$ cat config.mk
export PLATFORM = asap7
export DESIGN_NAME = seq_puzzle_master_flat
export DESIGN_NICKNAME = d
export VERILOG_FILES = /design/src/rtl/seq_puzzle_pkg.sv /design/src/rtl/seq_puzzle_master_if.sv /design/src/rtl/seq_lfsr16.sv /design/src/rtl/seq_puzzle_master.sv /design/src/flat_wrapper.sv
export SDC_FILE = /design/constraint.sdc
export NUM_CORES = 1
export LEC_CHECK = 0
export BUFFER_PORTS_ARGS = -buffer_cell BUFx2_ASAP7_75t_R
export CORE_UTILIZATION = 35
export CORNER = TC
export DETAILED_ROUTE_END_ITERATION = 7
export PLACE_DENSITY = 0.55
export SLEW_MARGIN = 20
export SYNTH_ARGS = -nofsm -noshare
export SYNTH_HDL_FRONTEND = slang
export SYNTH_SLANG_ARGS = --single-unit
$ cat constraint.sdc
# times in ps, capacitances in fF
create_clock -name clk -period 280 [get_ports clk]
set_input_delay 42 -clock clk [delete_from_list [all_inputs] [get_ports clk]]
set_output_delay 42 -clock clk [all_outputs]
set_load 5 [all_outputs]
$ cat src/rtl/seq_puzzle_pkg.sv
// Shared types, constants and helpers for the sequence-memory puzzle master.
package seq_puzzle_pkg;

   localparam int unsigned SEQ_W  = 16;
   localparam int unsigned DIG_W  = 4;
   localparam int unsigned DISP_W = 8;
   localparam int unsigned STK_W  = 2;

   typedef enum logic [2:0] {
      ST_IDLE,
      ST_SHOW,
      ST_GUARD,
      ST_ENTRY,
      ST_RESULT,
      ST_DONE
   } state_t;

   localparam logic [DIG_W-1:0] DIG_0 = 4'b1110;
   localparam logic [DIG_W-1:0] DIG_1 = 4'b1101;
   localparam logic [DIG_W-1:0] DIG_2 = 4'b1011;
   localparam logic [DIG_W-1:0] DIG_3 = 4'b0111;

   localparam logic [DISP_W-1:0] DISP_SEQ  = 8'h10;
   localparam logic [DISP_W-1:0] DISP_IDLE = 8'h00;

   localparam logic [SEQ_W-1:0] LFSR_MASK = 16'hB400;

   // Next digit shown when the player presses move.
   function automatic logic [DIG_W-1:0] rotate_digit(input logic [DIG_W-1:0] cur);
      logic [DIG_W-1:0] nxt;
      case (cur)
         DIG_0:   nxt = DIG_1;
         DIG_1:   nxt = DIG_2;
         DIG_2:   nxt = DIG_3;
         default: nxt = DIG_0;
      endcase
      return nxt;
   endfunction

   function automatic logic [DIG_W-1:0] code_to_digit(input logic [1:0] code);
      logic [DIG_W-1:0] dig;
      case (code)
         2'b00:   dig = DIG_0;
         2'b01:   dig = DIG_1;
         2'b10:   dig = DIG_2;
         default: dig = DIG_3;
      endcase
      return dig;
   endfunction

   // Two LFSR bits per digit; nibble k takes bits [2k+1:2k].
   function automatic logic [SEQ_W-1:0] map_sequence(input logic [7:0] bits);
      logic [SEQ_W-1:0] seq;
      seq = '0;
      for (int k = 0; k < 4; k++) begin
         seq[4*k +: 4] = code_to_digit(bits[2*k +: 2]);
      end
      return seq;
   endfunction

   // Digit idx 0 is the most significant nibble.
   function automatic logic [DIG_W-1:0] nibble_at(input logic [SEQ_W-1:0] seq,
                                                  input logic [1:0] idx);
      logic [DIG_W-1:0] nib;
      case (idx)
         2'd0:    nib = seq[15:12];
         2'd1:    nib = seq[11:8];
         2'd2:    nib = seq[7:4];
         default: nib = seq[3:0];
      endcase
      return nib;
   endfunction

endpackage

$ cat src/rtl/seq_puzzle_master_if.sv
// Puzzle master bus: player/timing inputs and puzzle status outputs.
interface seq_puzzle_master_if;
   import seq_puzzle_pkg::*;

   logic              start;
   logic              one_sec;
   logic              button_move;
   logic              button_next;
   logic [DISP_W-1:0] display;
   logic [SEQ_W-1:0]  sequence_gen;
   logic              solved;
   logic              exploded;
   logic [STK_W-1:0]  strikes;
   logic              strike_pulse;

   modport master (
      input  start, one_sec, button_move, button_next,
      output display, sequence_gen, solved, exploded, strikes, strike_pulse
   );

   modport slave (
      output start, one_sec, button_move, button_next,
      input  display, sequence_gen, solved, exploded, strikes, strike_pulse
   );

endinterface

$ cat src/rtl/seq_lfsr16.sv
// Free-running 16-bit Galois LFSR; only the low byte feeds the digit mapping.
module seq_lfsr16
   import seq_puzzle_pkg::*;
#(
   parameter logic [15:0] SEED = 16'hACE1
) (
   input  logic       clk,
   input  logic       reset,
   output logic [7:0] low_bits
);

   // An all-zero seed would lock the register, so it is replaced by 1.
   localparam logic [15:0] RESET_VAL = (SEED == 16'h0000) ? 16'h0001 : SEED;

   logic [15:0] lfsr;

   always_ff @(posedge clk) begin
      if (reset) begin
         lfsr <= RESET_VAL;
      end else begin
         lfsr <= {1'b0, lfsr[15:1]} ^ (lfsr[0] ? LFSR_MASK : 16'h0000);
      end
   end

   assign low_bits = lfsr[7:0];

endmodule

$ cat src/rtl/seq_puzzle_master.sv
// Sequence-memory puzzle master: shows a random sequence, shadows entry, scores it.
// Define SEQ_DEBUG_FIXED_EN to load FIXED_SEQ instead of the LFSR-derived sequence.
module seq_puzzle_master
   import seq_puzzle_pkg::*;
#(
   parameter logic [15:0] LFSR_SEED    = 16'hACE1,
   parameter int unsigned SHOW_SECS    = 2,
   parameter int unsigned GUARD_CYCLES = 4,
   parameter int unsigned MAX_STRIKES  = 3
`ifdef SEQ_DEBUG_FIXED_EN
   ,
   parameter logic [15:0] FIXED_SEQ    = 16'hE7BD
`endif
) (
   input  logic                clk,
   input  logic                reset,
   seq_puzzle_master_if.master bus
);

   localparam int unsigned SEC_W     = $clog2(SHOW_SECS + 1);
   localparam int unsigned GRD_W     = $clog2(GUARD_CYCLES + 1);
   localparam int unsigned STK_INC_W = STK_W + 1;

   state_t            state, state_next;
   logic [SEC_W-1:0]  sec_cnt, sec_cnt_next;
   logic [GRD_W-1:0]  guard_cnt, guard_cnt_next;
   logic [1:0]        digit_idx, digit_idx_next;
   logic [DIG_W-1:0]  cur, cur_next;
   logic              mismatch, mismatch_next;

   logic [DISP_W-1:0] display_next;
   logic [SEQ_W-1:0]  seq_next;
   logic              solved_next;
   logic              exploded_next;
   logic [STK_W-1:0]  strikes_next;
   logic              strike_pulse_next;

   logic [7:0]           lfsr_bits;
   logic [SEQ_W-1:0]     seq_load;
   logic [STK_INC_W-1:0] strikes_inc;
   logic                 strikes_hit_max;
   logic                 mismatch_acc;

   seq_lfsr16 #(
      .SEED(LFSR_SEED)
   ) u_lfsr (
      .clk      (clk),
      .reset    (reset),
      .low_bits (lfsr_bits)
   );

`ifdef SEQ_DEBUG_FIXED_EN
   assign seq_load = FIXED_SEQ;
`else
   assign seq_load = map_sequence(lfsr_bits);
`endif

   assign strikes_inc     = {1'b0, bus.strikes} + STK_INC_W'(1);
   assign strikes_hit_max = (strikes_inc >= STK_INC_W'(MAX_STRIKES));
   assign mismatch_acc    = mismatch | (cur != nibble_at(bus.sequence_gen, digit_idx));

   always_ff @(posedge clk) begin
      if (reset) begin
         state            <= ST_IDLE;
         sec_cnt          <= '0;
         guard_cnt        <= '0;
         digit_idx        <= '0;
         cur              <= DIG_0;
         mismatch         <= 1'b0;
         bus.display      <= DISP_IDLE;
         bus.sequence_gen <= '0;
         bus.solved       <= 1'b0;
         bus.exploded     <= 1'b0;
         bus.strikes      <= '0;
         bus.strike_pulse <= 1'b0;
      end else begin
         state            <= state_next;
         sec_cnt          <= sec_cnt_next;
         guard_cnt        <= guard_cnt_next;
         digit_idx        <= digit_idx_next;
         cur              <= cur_next;
         mismatch         <= mismatch_next;
         bus.display      <= display_next;
         bus.sequence_gen <= seq_next;
         bus.solved       <= solved_next;
         bus.exploded     <= exploded_next;
         bus.strikes      <= strikes_next;
         bus.strike_pulse <= strike_pulse_next;
      end
   end

   always_comb begin
      state_next        = state;
      sec_cnt_next      = sec_cnt;
      guard_cnt_next    = guard_cnt;
      digit_idx_next    = digit_idx;
      cur_next          = cur;
      mismatch_next     = mismatch;
      seq_next          = bus.sequence_gen;
      solved_next       = bus.solved;
      exploded_next     = bus.exploded;
      strikes_next      = bus.strikes;
      strike_pulse_next = 1'b0;

      case (state)
         ST_IDLE: begin
            // A one_sec landing on the entry cycle still counts toward the show time.
            if (bus.start) begin
               state_next   = ST_SHOW;
               seq_next     = seq_load;
               sec_cnt_next = SEC_W'(bus.one_sec);
            end
         end
         ST_SHOW: begin
            if (sec_cnt == SEC_W'(SHOW_SECS)) begin
               state_next     = ST_GUARD;
               guard_cnt_next = '0;
            end else if (bus.one_sec) begin
               sec_cnt_next = sec_cnt + SEC_W'(1);
            end
         end
         ST_GUARD: begin
            if (guard_cnt == GRD_W'(GUARD_CYCLES - 1)) begin
               state_next     = ST_ENTRY;
               digit_idx_next = '0;
               cur_next       = DIG_0;
               mismatch_next  = 1'b0;
            end else begin
               guard_cnt_next = guard_cnt + GRD_W'(1);
            end
         end
         ST_ENTRY: begin
            // next takes priority over a coincident move.
            if (bus.button_next) begin
               cur_next      = DIG_0;
               mismatch_next = mismatch_acc;
               if (digit_idx == 2'd3) begin
                  state_next = ST_RESULT;
               end else begin
                  digit_idx_next = digit_idx + 2'd1;
               end
            end else if (bus.button_move) begin
               cur_next = rotate_digit(cur);
            end
         end
         ST_RESULT: begin
            if (!mismatch) begin
               solved_next = 1'b1;
               state_next  = ST_DONE;
            end else begin
               strikes_next      = strikes_hit_max ? STK_W'(MAX_STRIKES) : STK_W'(strikes_inc);
               strike_pulse_next = 1'b1;
               if (strikes_hit_max) begin
                  exploded_next = 1'b1;
                  state_next    = ST_DONE;
               end else begin
                  state_next   = ST_SHOW;
                  seq_next     = seq_load;
                  sec_cnt_next = SEC_W'(bus.one_sec);
               end
            end
         end
         ST_DONE: begin
            state_next = ST_DONE;
         end
         default: begin
            state_next = ST_IDLE;
         end
      endcase

      display_next = (state_next == ST_SHOW || state_next == ST_GUARD || state_next == ST_ENTRY)
                     ? DISP_SEQ : DISP_IDLE;
   end

endmodule

$ cat src/flat_wrapper.sv
// flat-port wrapper written by rule: the top's interface ports become plain ports
module seq_puzzle_master_flat import seq_puzzle_pkg::*;
#(
   parameter logic [15:0] LFSR_SEED    = 16'hACE1,
   parameter int unsigned SHOW_SECS    = 2,
   parameter int unsigned GUARD_CYCLES = 4,
   parameter int unsigned MAX_STRIKES  = 3

)
  (clk, reset, bus_start, bus_one_sec, bus_button_move, bus_button_next, bus_display, bus_sequence_gen, bus_solved, bus_exploded, bus_strikes, bus_strike_pulse);
  seq_puzzle_master_if bus_i ();
  input  logic clk;
  input  logic reset;
  input wire logic [$bits(bus_i.start)-1:0] bus_start;
  input wire logic [$bits(bus_i.one_sec)-1:0] bus_one_sec;
  input wire logic [$bits(bus_i.button_move)-1:0] bus_button_move;
  input wire logic [$bits(bus_i.button_next)-1:0] bus_button_next;
  output wire logic [$bits(bus_i.display)-1:0] bus_display;
  output wire logic [$bits(bus_i.sequence_gen)-1:0] bus_sequence_gen;
  output wire logic [$bits(bus_i.solved)-1:0] bus_solved;
  output wire logic [$bits(bus_i.exploded)-1:0] bus_exploded;
  output wire logic [$bits(bus_i.strikes)-1:0] bus_strikes;
  output wire logic [$bits(bus_i.strike_pulse)-1:0] bus_strike_pulse;
  assign bus_i.start = bus_start;
  assign bus_i.one_sec = bus_one_sec;
  assign bus_i.button_move = bus_button_move;
  assign bus_i.button_next = bus_button_next;
  assign bus_display = bus_i.display;
  assign bus_sequence_gen = bus_i.sequence_gen;
  assign bus_solved = bus_i.solved;
  assign bus_exploded = bus_i.exploded;
  assign bus_strikes = bus_i.strikes;
  assign bus_strike_pulse = bus_i.strike_pulse;
  seq_puzzle_master #(.LFSR_SEED(LFSR_SEED), .SHOW_SECS(SHOW_SECS), .GUARD_CYCLES(GUARD_CYCLES), .MAX_STRIKES(MAX_STRIKES)) u_core (.clk(clk), .reset(reset), .bus(bus_i));
endmodule
==> results.md, run 1 <==
* Status: finished clean
* Highest Clock Rate at 3.73 GHz
* Reg2Reg Setup Slack at 12 ps
* Cell Area, Synth at 35.7 um2
* M2 Routed Length at 266 um
* Global-route wire length before repair at 1000 um
* Hold crit path type: primary input to register
* Kind of end point of the critical path: register
* Top cells by area, synth: DFFHQNx1 (43%), OA211x2 (7.5%), NAND2x1 (5.6%)
* Seq pwr share at 56.4%
* PortBufs at 27
* Std cell rows at 37
* FF+latch count, synth at 53
* DRT Pass-1 Iters at 4
* Total gr overflow at 0
* Clock sinks at 53
* Drt via density at 6.08
* Slew Limit Fails at 0
* HPWL reported at the end of detailed placement at 465 um
* Yosys top cell area share at 43.3%
* GRT Util Overall at 5.24%
* Routed length per placed instance at 1.60 um
* Clk slew on worst S/H paths at 55 ps
* Largest net degree at the start of global routing at 23
* Comb pwr share at 17.8%
* Worst slew pin tran at 91.4 ps
* Final wirelength at 621 um
* Share of layout cells above drive strength 1 at 34.4%
* Routed vias at 2358
* Synthesized instance count at 281
* Clock power share at 25.8%
* Setup crit start kind: register
* Yosys Warn Count at 1
* TritonCTS clock tree: done
* 1st-iter DRT viols at 34
* Root buf cell: BUFx2
* Final Worst Setup Slack at 11.8 ps
* CP Data Required Time at 344 ps
* H-tree depth at 2
* Max-capacitance violation count at 0
* Util after Layout at 40.7%
* Final hold vios at 0
* Clock period minus worst slack at 268 ps
* Initial Util at 35.6%
* Total Nets Final at 319
* Vias in the first global route at 2173
* M4 wire length at 38 um
* Final setup fails at 0
* RSZ-0062 raised after global routing: false
* WP data arrival at 332 ps
* Post-synthesis sequential area ratio at 43.3%
* Total negative setup slack at 0 ps
* WL M3 at 291 um
* Routability cong. at 0.568
* Worst VDD drop at 0.00279 V
* Ant diodes at 0
* Sw power at 138 uW
* Netlist cell types at 30
* Total power at 436 uW
* Final Skew at 7.67 ps
* Sw frac at 31.7%
* Total CTS buffers at 5
* Max_slew headroom at 71.4%
* Fin crit share at 95.8%
* Avg Synthesized Cell Area at 0.127 um2
* Antenna-violating nets left at 0
* Chip width at 12.1 um
* Dpl ws at 18.9 ps
* PwrDens at 10700 nW/um2
* Die ar. at 146 um2
* Die height at 12.1 um
* Setup Crit Path Kind: register to register
* P_int at 298 uW
* # DRC at 0
* Clk buf depth at 2
* P&R area growth vs syn at 14.3%
* Core ar. at 100 um2
* Worst-skew pair later-pin latency at 63 ps
* CP max FO at 5
* Post-CTS Repair Setup Buffers at 0
* Yosys top cell by area: DFFHQNx1
* Static Leak at 0.0351 uW
* # IOs at 35
-- stage by stage --
stage / hold WS [ps] / instance area [um2] / instances
2_1_floorplan: 45.7 / 36.0 / 287
3_3_place_gp: 46.0 / 39.6 / 379
3_5_place_dp: 46.5 / 39.6 / 379
4_1_cts: 6.02 / 40.8 / 388
5_1_grt: 4.11 / 40.8 / 388
6_report: 6.69 / 40.8 / 388
-- sequential cells by signal, summed over array words and instances, names as in the netlist, 2 cells and up --
signal / flops
u_core.digit_idx: 2
u_core.guard_cnt: 3
u_core.cur: 4
u_core.state: 3
u_core.sec_cnt: 2
u_core.bus.strikes: 2
u_core.u_lfsr.lfsr: 16
u_core.bus.sequence_gen: 16
-- what timing repair did --
item,in CTS,in global routing
endpoints found under the hold margin,3,0
hold buffers,1,0
resized for setup,0,0
-- area by class of cell --
| type | count | area [um2] |
|---|---|---|
| Timing Repair Buffer | 39 | 3.12 |
| Clock inverter | 3 | 0.773 |
| Fill cell | 516 | 59.5 |
| Tap cell | 74 | 2.16 |
| Clock buffer | 5 | 0.365 |
| Tie cell | 7 | 0.306 |
| Sequential cell | 53 | 15.5 |
| Multi-Input combinational cell | 164 | 16.7 |
| Inverter | 43 | 1.90 |
-- cell usage after synthesis --
master / count
AND5x1: 1
AO32x1: 1
DFFHQNx1: 53
BUFx2: 17
XOR2x2: 3
INVx1: 42
NOR3x1: 1
AND2x2: 6
OA21x2: 13
NOR2x2: 1
AOI221x1: 1
AND4x1: 1
BUFx6f: 1
AOI211x1: 4
OR4x1: 2
OAI22x1: 1
BUFx3: 2
NOR2x1: 17
AND3x1: 12
AOI21x1: 3
OA211x2: 23
NAND2x1: 23
OAI21x1: 3
AO21x2: 1
OR3x1: 22
XNOR2x2: 5
AO21x1: 12
OR2x2: 8
INVx2: 1
TIELOx1: 1
-- worst paths after layout --
| check | from | endpoint | depth (start not counted) |
|---|---|---|---|
| min reg2reg | u_core.u_lfsr.lfsr[9] | u_core.u_lfsr.lfsr[8] | 1 |
| max | u_core.state[0] | u_core.guard_cnt[1] | 6 |
| min | reset | u_core.bus.solved | 3 |
| max reg2reg | u_core.state[0] | u_core.guard_cnt[1] | 6 |
-- per-layer routing --
metal	vias up	GRT usage [%]	share of wire, %
M2	1272	12.0	43
M3	86	10.0	47
M1	973	-	-
M7	-	0	0
M6	0	0	0
M4	27	1.65	6.1
M5	0	2.04	3.9
-- cells in the final DEF, fill, tap and decap left out --
| cell type | count |
|---|---|
| AND2x2 | 6 |
| AND3x1 | 12 |
| AND4x1 | 1 |
| AND5x1 | 1 |
| AO21x1 | 12 |
| AO21x2 | 1 |
| AO32x1 | 1 |
| AOI211x1 | 4 |
| AOI21x1 | 3 |
| AOI221x1 | 1 |
| BUFx2 | 33 |
| BUFx3 | 9 |
| BUFx6f | 2 |
| CKINVDCx5p33 | 1 |
| CKINVDCx6p67 | 1 |
| DFFHQNx1 | 53 |
| INVx1 | 42 |
| INVx2 | 1 |
| INVx5 | 1 |
| NAND2x1 | 23 |
| NOR2x1 | 17 |
| NOR2x2 | 1 |
| NOR3x1 | 1 |
| OA211x2 | 23 |
| OA21x2 | 13 |
| OAI21x1 | 3 |
| OAI22x1 | 1 |
| OR2x2 | 8 |
| OR3x1 | 22 |
| OR4x1 | 2 |
| TIELOx1 | 7 |
| XNOR2x2 | 5 |
| XOR2x2 | 3 |
-- kinds of logic after synthesis --
| kind of cell | synth area share, % |
|---|---|
| buf+inv | 9.68 |
| other cells | 0.123 |
| flops | 43.3 |
| xor+xnor | 3.59 |
| simple gates | 23.6 |
| compound gates | 19.7 |
-- power by group through the flow --
stage	Sequential, uW	Clock, uW	Combinational (uW)
after floorplan	254	0	66.9
after global placement	256	0	77.7
after detailed placement	256	0	77.5
after CTS	246	116	78.0
after global routing	247	121	81.0
final	246	113	77.5
-- critical path, stage by stage (launching register included) --
cell      delay [ps]
DFFHQNx1          83
NOR2x2            22
OA211x2           44
OR3x1             31
AO21x2            30
OR3x1             28
AO32x1            31
Power figures use the tool's default switching activity.
==> run 2, diff against run 1 <==
PLACE_DENSITY = 0.54   (was 0.55)
SYNTH_HIERARCHICAL = 1   (was unset)
SYNTH_MINIMUM_KEEP_SIZE = 0   (was unset)
==> results.md, run 2 <==
* Setup Crit Path Kind: register to register
* RR Startpoint: u_core/state[2]
* Sw power at 133 uW (-3.9%)
* # IOs at 35 (unchanged)
* Beginning of the worst hold path: bus_one_sec
* Routability cong. at 0.525 (-7.5%)
* DRT Pass-1 Iters at 3 (-1)
* Clk buf depth at 2 (unchanged)
* Routed vias at 2420 (+2.6%)
* Initial Util at 36.1% (+0.57 points)
* Clock sinks at 53 (unchanged)
* TritonCTS clock tree: done
* Sw frac at 29.2% (-2.5 points)
* Total gr overflow at 0 (unchanged)
* Die height at 12.3 um (+1.6%)
* Setup crit start kind: register
* Post-synth top cells: DFFHQNx1 (53), INVx1 (53), BUFx2 (25)
* Vias in the first global route at 2212 (+1.8%)
* PortBufs at 27 (unchanged)
* CP Launch Point: u_core/state[2]
* Final hold vios at 0 (unchanged)
* HPWL reported at the end of detailed placement at 488 um (+5.0%)
* 1st-iter DRT viols at 36 (+5.9%)
* PwrDens at 11000 nW/um2 (+3.1%)
* Final Skew at 7.70 ps (+0.0264 ps)
* Hold crit path type: primary input to register
* Final setup fails at 0 (unchanged)
* Cell Area, Synth at 37.0 um2 (+3.8%)
* Clock period minus worst slack at 273 ps (+4.90 ps)
* Dpl cells at 393 (+3.7%)
* Commonest non-fill, non-tap cell in the layout: INVx1
* Global-route wire length before repair at 1020 um (+2.1%)
* Fillers at 526 (+1.9%)
* Total negative setup slack at 0 ps (unchanged)
* Highest Clock Rate at 3.66 GHz (-1.8%)
* Reg2Reg Setup Slack at 7 ps (-5 ps)
* Static Leak at 0.0357 uW (+1.7%)
* Largest net degree at the start of global routing at 26 (+13%)
* Max_slew headroom at 72.0% (+0.56 points)
* Grt M3 use at 9.92% (-0.10 points)
* Share of layout cells above drive strength 1 at 29.6% (-4.8 points)
* Total Nets Final at 333 (+4.4%)
* FF+latch count, synth at 53 (unchanged)
* Post-synthesis sequential area ratio at 41.7% (-1.6 points)
* Async SR Flop Fraction at 0% (unchanged)
* H-tree depth at 2 (unchanged)
* Clock power share at 25.6% (-0.2 points)
* CP max FO at 7 (+2)
* Util after Layout at 40.4% (-0.32 points)
* Max-capacitance violation count at 0 (unchanged)
* Avg Synthesized Cell Area at 0.123 um2 (-2.8%)
* Crit Reg-Reg Endpoint: u_core/guard_cnt[1]
* Kind of end point of the critical path: register
* Root buf cell: BUFx2
* M4 GRT Util at 1.70% (+0.053 points)
* Yosys top cell by area: DFFHQNx1
* CP Data Required Time at 338 ps (-7 ps)
* RSZ-0062 raised after global routing: false
* Total power at 456 uW (+4.5%)
* # DRC at 0 (unchanged)
* Top cells by area, synth: DFFHQNx1 (42%), INVx1 (6.3%), OA211x2 (6.0%)
* Global Route M2 Usage at 12.5% (+0.51 points)
* Most frequent cells in the layout: INVx1 (53), DFFHQNx1 (52), BUFx2 (32)
* WP data arrival at 331 ps (-2 ps)
* Yosys Warn Count at 34 (+33)
* Gr busiest metal: M2
* Std cell rows at 37 (unchanged)
* GRT Util Overall at 5.25% (+0.0075 points)
* P&R area growth vs syn at 11.6%
* Largest regs: u_core/bus.sequence_gen (16), u_core/u_lfsr/lfsr (16), u_core/cur (4)
* P_int at 323 uW (+8.3%)
* Netlist cell types at 34 (+13%)
* Clk slew on worst S/H paths at 47 ps (-8 ps)
* Crit path to: u_core/guard_cnt[1]
* Synthesized instance count at 300 (+6.8%)
* R2R depth at 6 (unchanged)
* Ys flop type: DFFHQNx1
* Yosys top cell area share at 41.7% (-1.6 points)
* Antenna-violating nets left at 0 (unchanged)
* Die ar. at 151 um2 (+3.2%)
* Post-route insts no fill at 402 (+3.6%)
* Worst slew pin tran at 89.6 ps (-1.79 ps)
* Chip width at 12.3 um (+1.6%)
* Drt via density at 6.02 (-0.94%)
* Ant diodes at 0 (unchanged)
* Worst-skew pair later-pin latency at 59 ps (-4 ps)
* Seq pwr share at 54.4% (-2.0 points)
* # hold bufs at CTS at 0 (-1)
* Core ar. at 102 um2 (+2.1%)
* Final wirelength at 644 um (+3.7%)
* Routed length per placed instance at 1.60 um (about the same)
* Comb pwr share at 19.9% (+2.1 points)
* Total CTS buffers at 5 (unchanged)
* Fin crit share at 97.5% (+1.8 points)
* Slew Limit Fails at 0 (unchanged)
* Worst VDD drop at 0.00344 V (+23%)
* Status: finished clean
run 2: cell count changes after synthesis, sizes merged, moves of 3 or more:
cell   before  now
OA211      23   19
AO21       13   18
INV        43   55
OR3        22   19
OA21       13    9
BUF        20   28
OR2         8    4
run 2: kinds of logic after synthesis:
logic type      after synthesis  synth area share [%]
other cells                   1                 0.118
simple gates                 92                  22.4
xor+xnor                      8                  3.58
buf+inv                      83                  13.2
compound gates               63                  19.0
flops                        53                  41.7
run 2: worst min-delay path by stage:
stage	cells after the start	to
3_5_place_dp	1	u_core/u_lfsr/lfsr[7]
4_1_cts	2	u_core/sec_cnt[0]
6_report	2	u_core/sec_cnt[0]
3_3_place_gp	1	u_core/u_lfsr/lfsr[11]
2_1_floorplan	1	u_core/u_lfsr/lfsr[11]
5_1_grt	2	u_core/sec_cnt[0]
run 2: critical path, stage by stage, from the launching register on:
cell and delay (ps):
DFFHQNx1 79, BUFx3 35, AND3x1 26, AO32x1 39, OR3x1 37, OR2x2 25, AO32x1 31
run 2: cell type report:
cell class | count | area (um2) | share of cell area, %
clock buffer | 8 | 0.802 | 1.94
timing repair buffer | 42 | 3.40 | 8.21
inverter | 55 | 2.57 | 6.20
multi-input combinational | 163 | 16.7 | 40.3
sequential | 53 | 15.5 | 37.4
tap | 74 | 2.16 | 5.22
tie | 7 | 0.306 | 0.740
run 2: stage by stage:
stage | setup slack (ps) | cell area (um2) | hold slack (ps)
finish | 6.91 | 41.4 | 4.38
global route | 0.189 | 41.4 | 1.30
CTS | 7.36 | 41.2 | 3.04
detailed placement | 13.1 | 40.4 | 47.6
global placement | 14.6 | 40.4 | 46.6
floorplan | 6.74 | 37.3 | 45.5
run 2: timing repair:
item / in CTS / in global routing
endpoints found under the setup margin: 0 / 1
resized for setup: 0 / 1
setup buffers: 0 / 1
run 2: metal layers:
layer	part of all wire, %	routed length [um]
M2	43	276
M3	46	299
M4	7.5	48
M5	3.0	19
M6	0	0
M7	0	0
run 2: power by group through the flow:
stage	Sequential (uW)	Combinational [uW]	Clock (uW)
2_1_floorplan	256	78.4	0
4_1_cts	248	90.5	119
3_5_place_dp	258	90.1	0
5_1_grt	249	95.3	125
6_report	248	90.8	117
3_3_place_gp	258	90.2	0
==> run 3, diff against run 2 <==
CORE_ASPECT_RATIO = 0.75   (was unset)
==> results.md, run 3 (same netlist as run 2, synthesis figures left out) <==
* Status: finished clean
* Worst stage delay on the critical path at 72 ps (-7 ps)
* Die height at 10.9 um (-11%)
* Chip width at 13.9 um (+13%)
* Fillers at 512 (-2.7%)
* Total negative setup slack at 0 ps (unchanged)
* Final setup fails at 0 (unchanged)
* # hold bufs at CTS at 0 (unchanged)
* M2 Routed Length at 311 um (+13%)
* 1st-iter DRT viols at 87 (+140%)
* CP max FO at 8 (+1)
* CP Data Required Time at 340 ps (+2 ps)
* P&R area growth vs syn at 9.80%
* HPWL reported at the end of detailed placement at 467 um (-4.4%)
* Initial Util at 36.3% (+0.11 points)
* Most frequent cells in the layout: INVx1 (53), DFFHQNx1 (53), BUFx2 (27)
* Drt via density at 6.09 (+1.1%)
* Clk slew on worst S/H paths at 29 ps (-18 ps)
* Clock period minus worst slack at 273 ps (+0.122 ps)
* Max_slew headroom at 75.7% (+3.7 points)
* Routed vias at 2355 (-2.7%)
* Max stage delay cell, worst path: DFFHQNx1
* Max-capacitance violation count at 0 (unchanged)
* Share of layout cells above drive strength 1 at 28.2% (-1.4 points)
* Slew Limit Fails at 0 (unchanged)
* Die ar. at 151 um2 (+0.29%)
* Largest net degree at the start of global routing at 26 (unchanged)
* Clock power share at 26.9% (+1.3 points)
* Worst slew pin tran at 77.7 ps (-11.9 ps)
* Setup crit start kind: register
* WL M3 at 263 um (-12%)
* Highest Clock Rate at 3.66 GHz (about the same)
* Multi-input gate area at 16.7 um2 (unchanged)
* GRT Util Overall at 5.17% (-0.082 points)
* H-tree depth at 2 (unchanged)
* Kind of end point of the critical path: register
* Post-CTS Repair Setup Buffers at 0 (unchanged)
* Seq pwr share at 53.6% (-0.8 points)
* Sw power at 136 uW (+2.3%)
* Setup Crit Path Kind: register to register
* Std cell rows at 32 (-14%)
* Sequential Area at 15.5 um2 (about the same)
* Worst VDD drop at 0.00284 V (-18%)
* Fin crit share at 97.6% (about the same)
* PwrDens at 11400 nW/um2 (+3.4%)
* Vias in the first global route at 2210 (-0.090%)
* Largest regs: u_core/bus.sequence_gen (16), u_core/u_lfsr/lfsr (16), u_core/cur (4)
* Worst-skew pair later-pin latency at 59 ps (about the same)
* Final wirelength at 626 um (-2.8%)
* Total gr overflow at 0 (unchanged)
* Dpl cells at 379 (-3.6%)
* RSZ-0062 raised after global routing: false
* Routed length per placed instance at 1.62 um (+0.97%)
* Global-route wire length before repair at 1010 um (-1.2%)
* Comb pwr share at 19.5% (-0.4 points)
* # IOs at 35 (unchanged)
* Core ar. at 102 um2 (-0.31%)
* CTS resizes at 0 (unchanged)
* Total CTS buffers at 5 (unchanged)
* Ant diodes at 0 (unchanged)
* PortBufs at 27 (unchanged)
* Most frequent CP cell: AO32x1
* Antenna-violating nets left at 0 (unchanged)
* Total Nets Final at 328 (-1.5%)
* DRT Pass-1 Iters at 3 (unchanged)
* Clk buf depth at 2 (unchanged)
* # DRC at 0 (unchanged)
* Final hold vios at 0 (unchanged)
* TritonCTS clock tree: done
* Root buf cell: BUFx4
* M4 wire length at 34 um (-29%)
* Final Skew at 3.85 ps (-3.85 ps)
* Clock sinks at 53 (unchanged)
* CP Cell Sequence: BUFx3 -> AND3x1 -> AO32x1 -> OR3x1 -> OR2x2 -> AO32x1
* Routability cong. at 0.541 (+3.1%)
* Static Leak at 0.0348 uW (-2.5%)
* Sw frac at 29.4% (+0.19 points)
* Hold crit path type: primary input to register
* Post-route insts no fill at 387 (-3.7%)
* P_int at 327 uW (+1.4%)
* WP data arrival at 333 ps (+2 ps)
run 3: cell type report:
| type | count | area share (%) |
|---|---|---|
| Clock buffer | 6 | 1.76 |
| Timing Repair Buffer | 37 | 7.28 |
| Sequential cell | 53 | 38.0 |
| Tie cell | 7 | 0.753 |
| Tap cell | 64 | 4.59 |
| Multi-Input combinational cell | 163 | 41.0 |
| Clock inverter | 2 | 0.358 |
| Inverter | 55 | 6.31 |
run 3: metal layers:
metal	up-vias	global-route usage, %	part of all wire, %
M1	993	-	-
M2	1260	13.3	50
M3	78	8.60	42
M4	24	1.91	5.4
M5	0	1.64	2.7
M6	0	0	0
M7	-	0	0
run 3: worst max-delay path, delay by kind of cell, from the launching register on:
| family | cells | cell delay (ps) |
|---|---|---|
| buffers and inverters | 1 | 35 |
| AO/OA/AOI/OAI | 2 | 72 |
| AND/OR/NAND/NOR | 3 | 94 |
| flip-flops | 1 | 72 |
run 3: stage by stage:
step                utilization, %  setup slack [ps]  area [um2]  hold WS [ps]  power (uW)
floorplan                        -              6.74        37.3          45.5         334
global placement              39.0              10.7        39.8          45.9         349
detailed placement            39.0              9.35        39.8          46.1         349
CTS                           39.8              7.57        40.7          4.71         468
global route                  39.8              1.88        40.7          4.19         478
finish                        39.8              6.79        40.7          7.16         463
run 3: power groups by stage:
stage               combinational [uW]  sequential (uW)  clock (uW)
floorplan                         78.4              256           0
global placement                  90.8              258           0
detailed placement                90.9              258           0
CTS                               91.3              249         128
global route                      94.8              249         134
finish                            90.4              249         124
run 3: path summary, 6_finish.rpt:
| path | from | depth (start not counted) | slack (ps) | end |
|---|---|---|---|---|
| worst min-delay path | bus_one_sec | 2 | 7 | u_core/sec_cnt[0] |
| worst max register to register | u_core/state[2] | 6 | 7 | u_core/guard_cnt[1] |
| worst max-delay path | u_core/state[2] | 6 | 7 | u_core/guard_cnt[1] |
| worst min register to register | u_core/u_lfsr/lfsr[8] | 1 | 43 | u_core/u_lfsr/lfsr[7] |
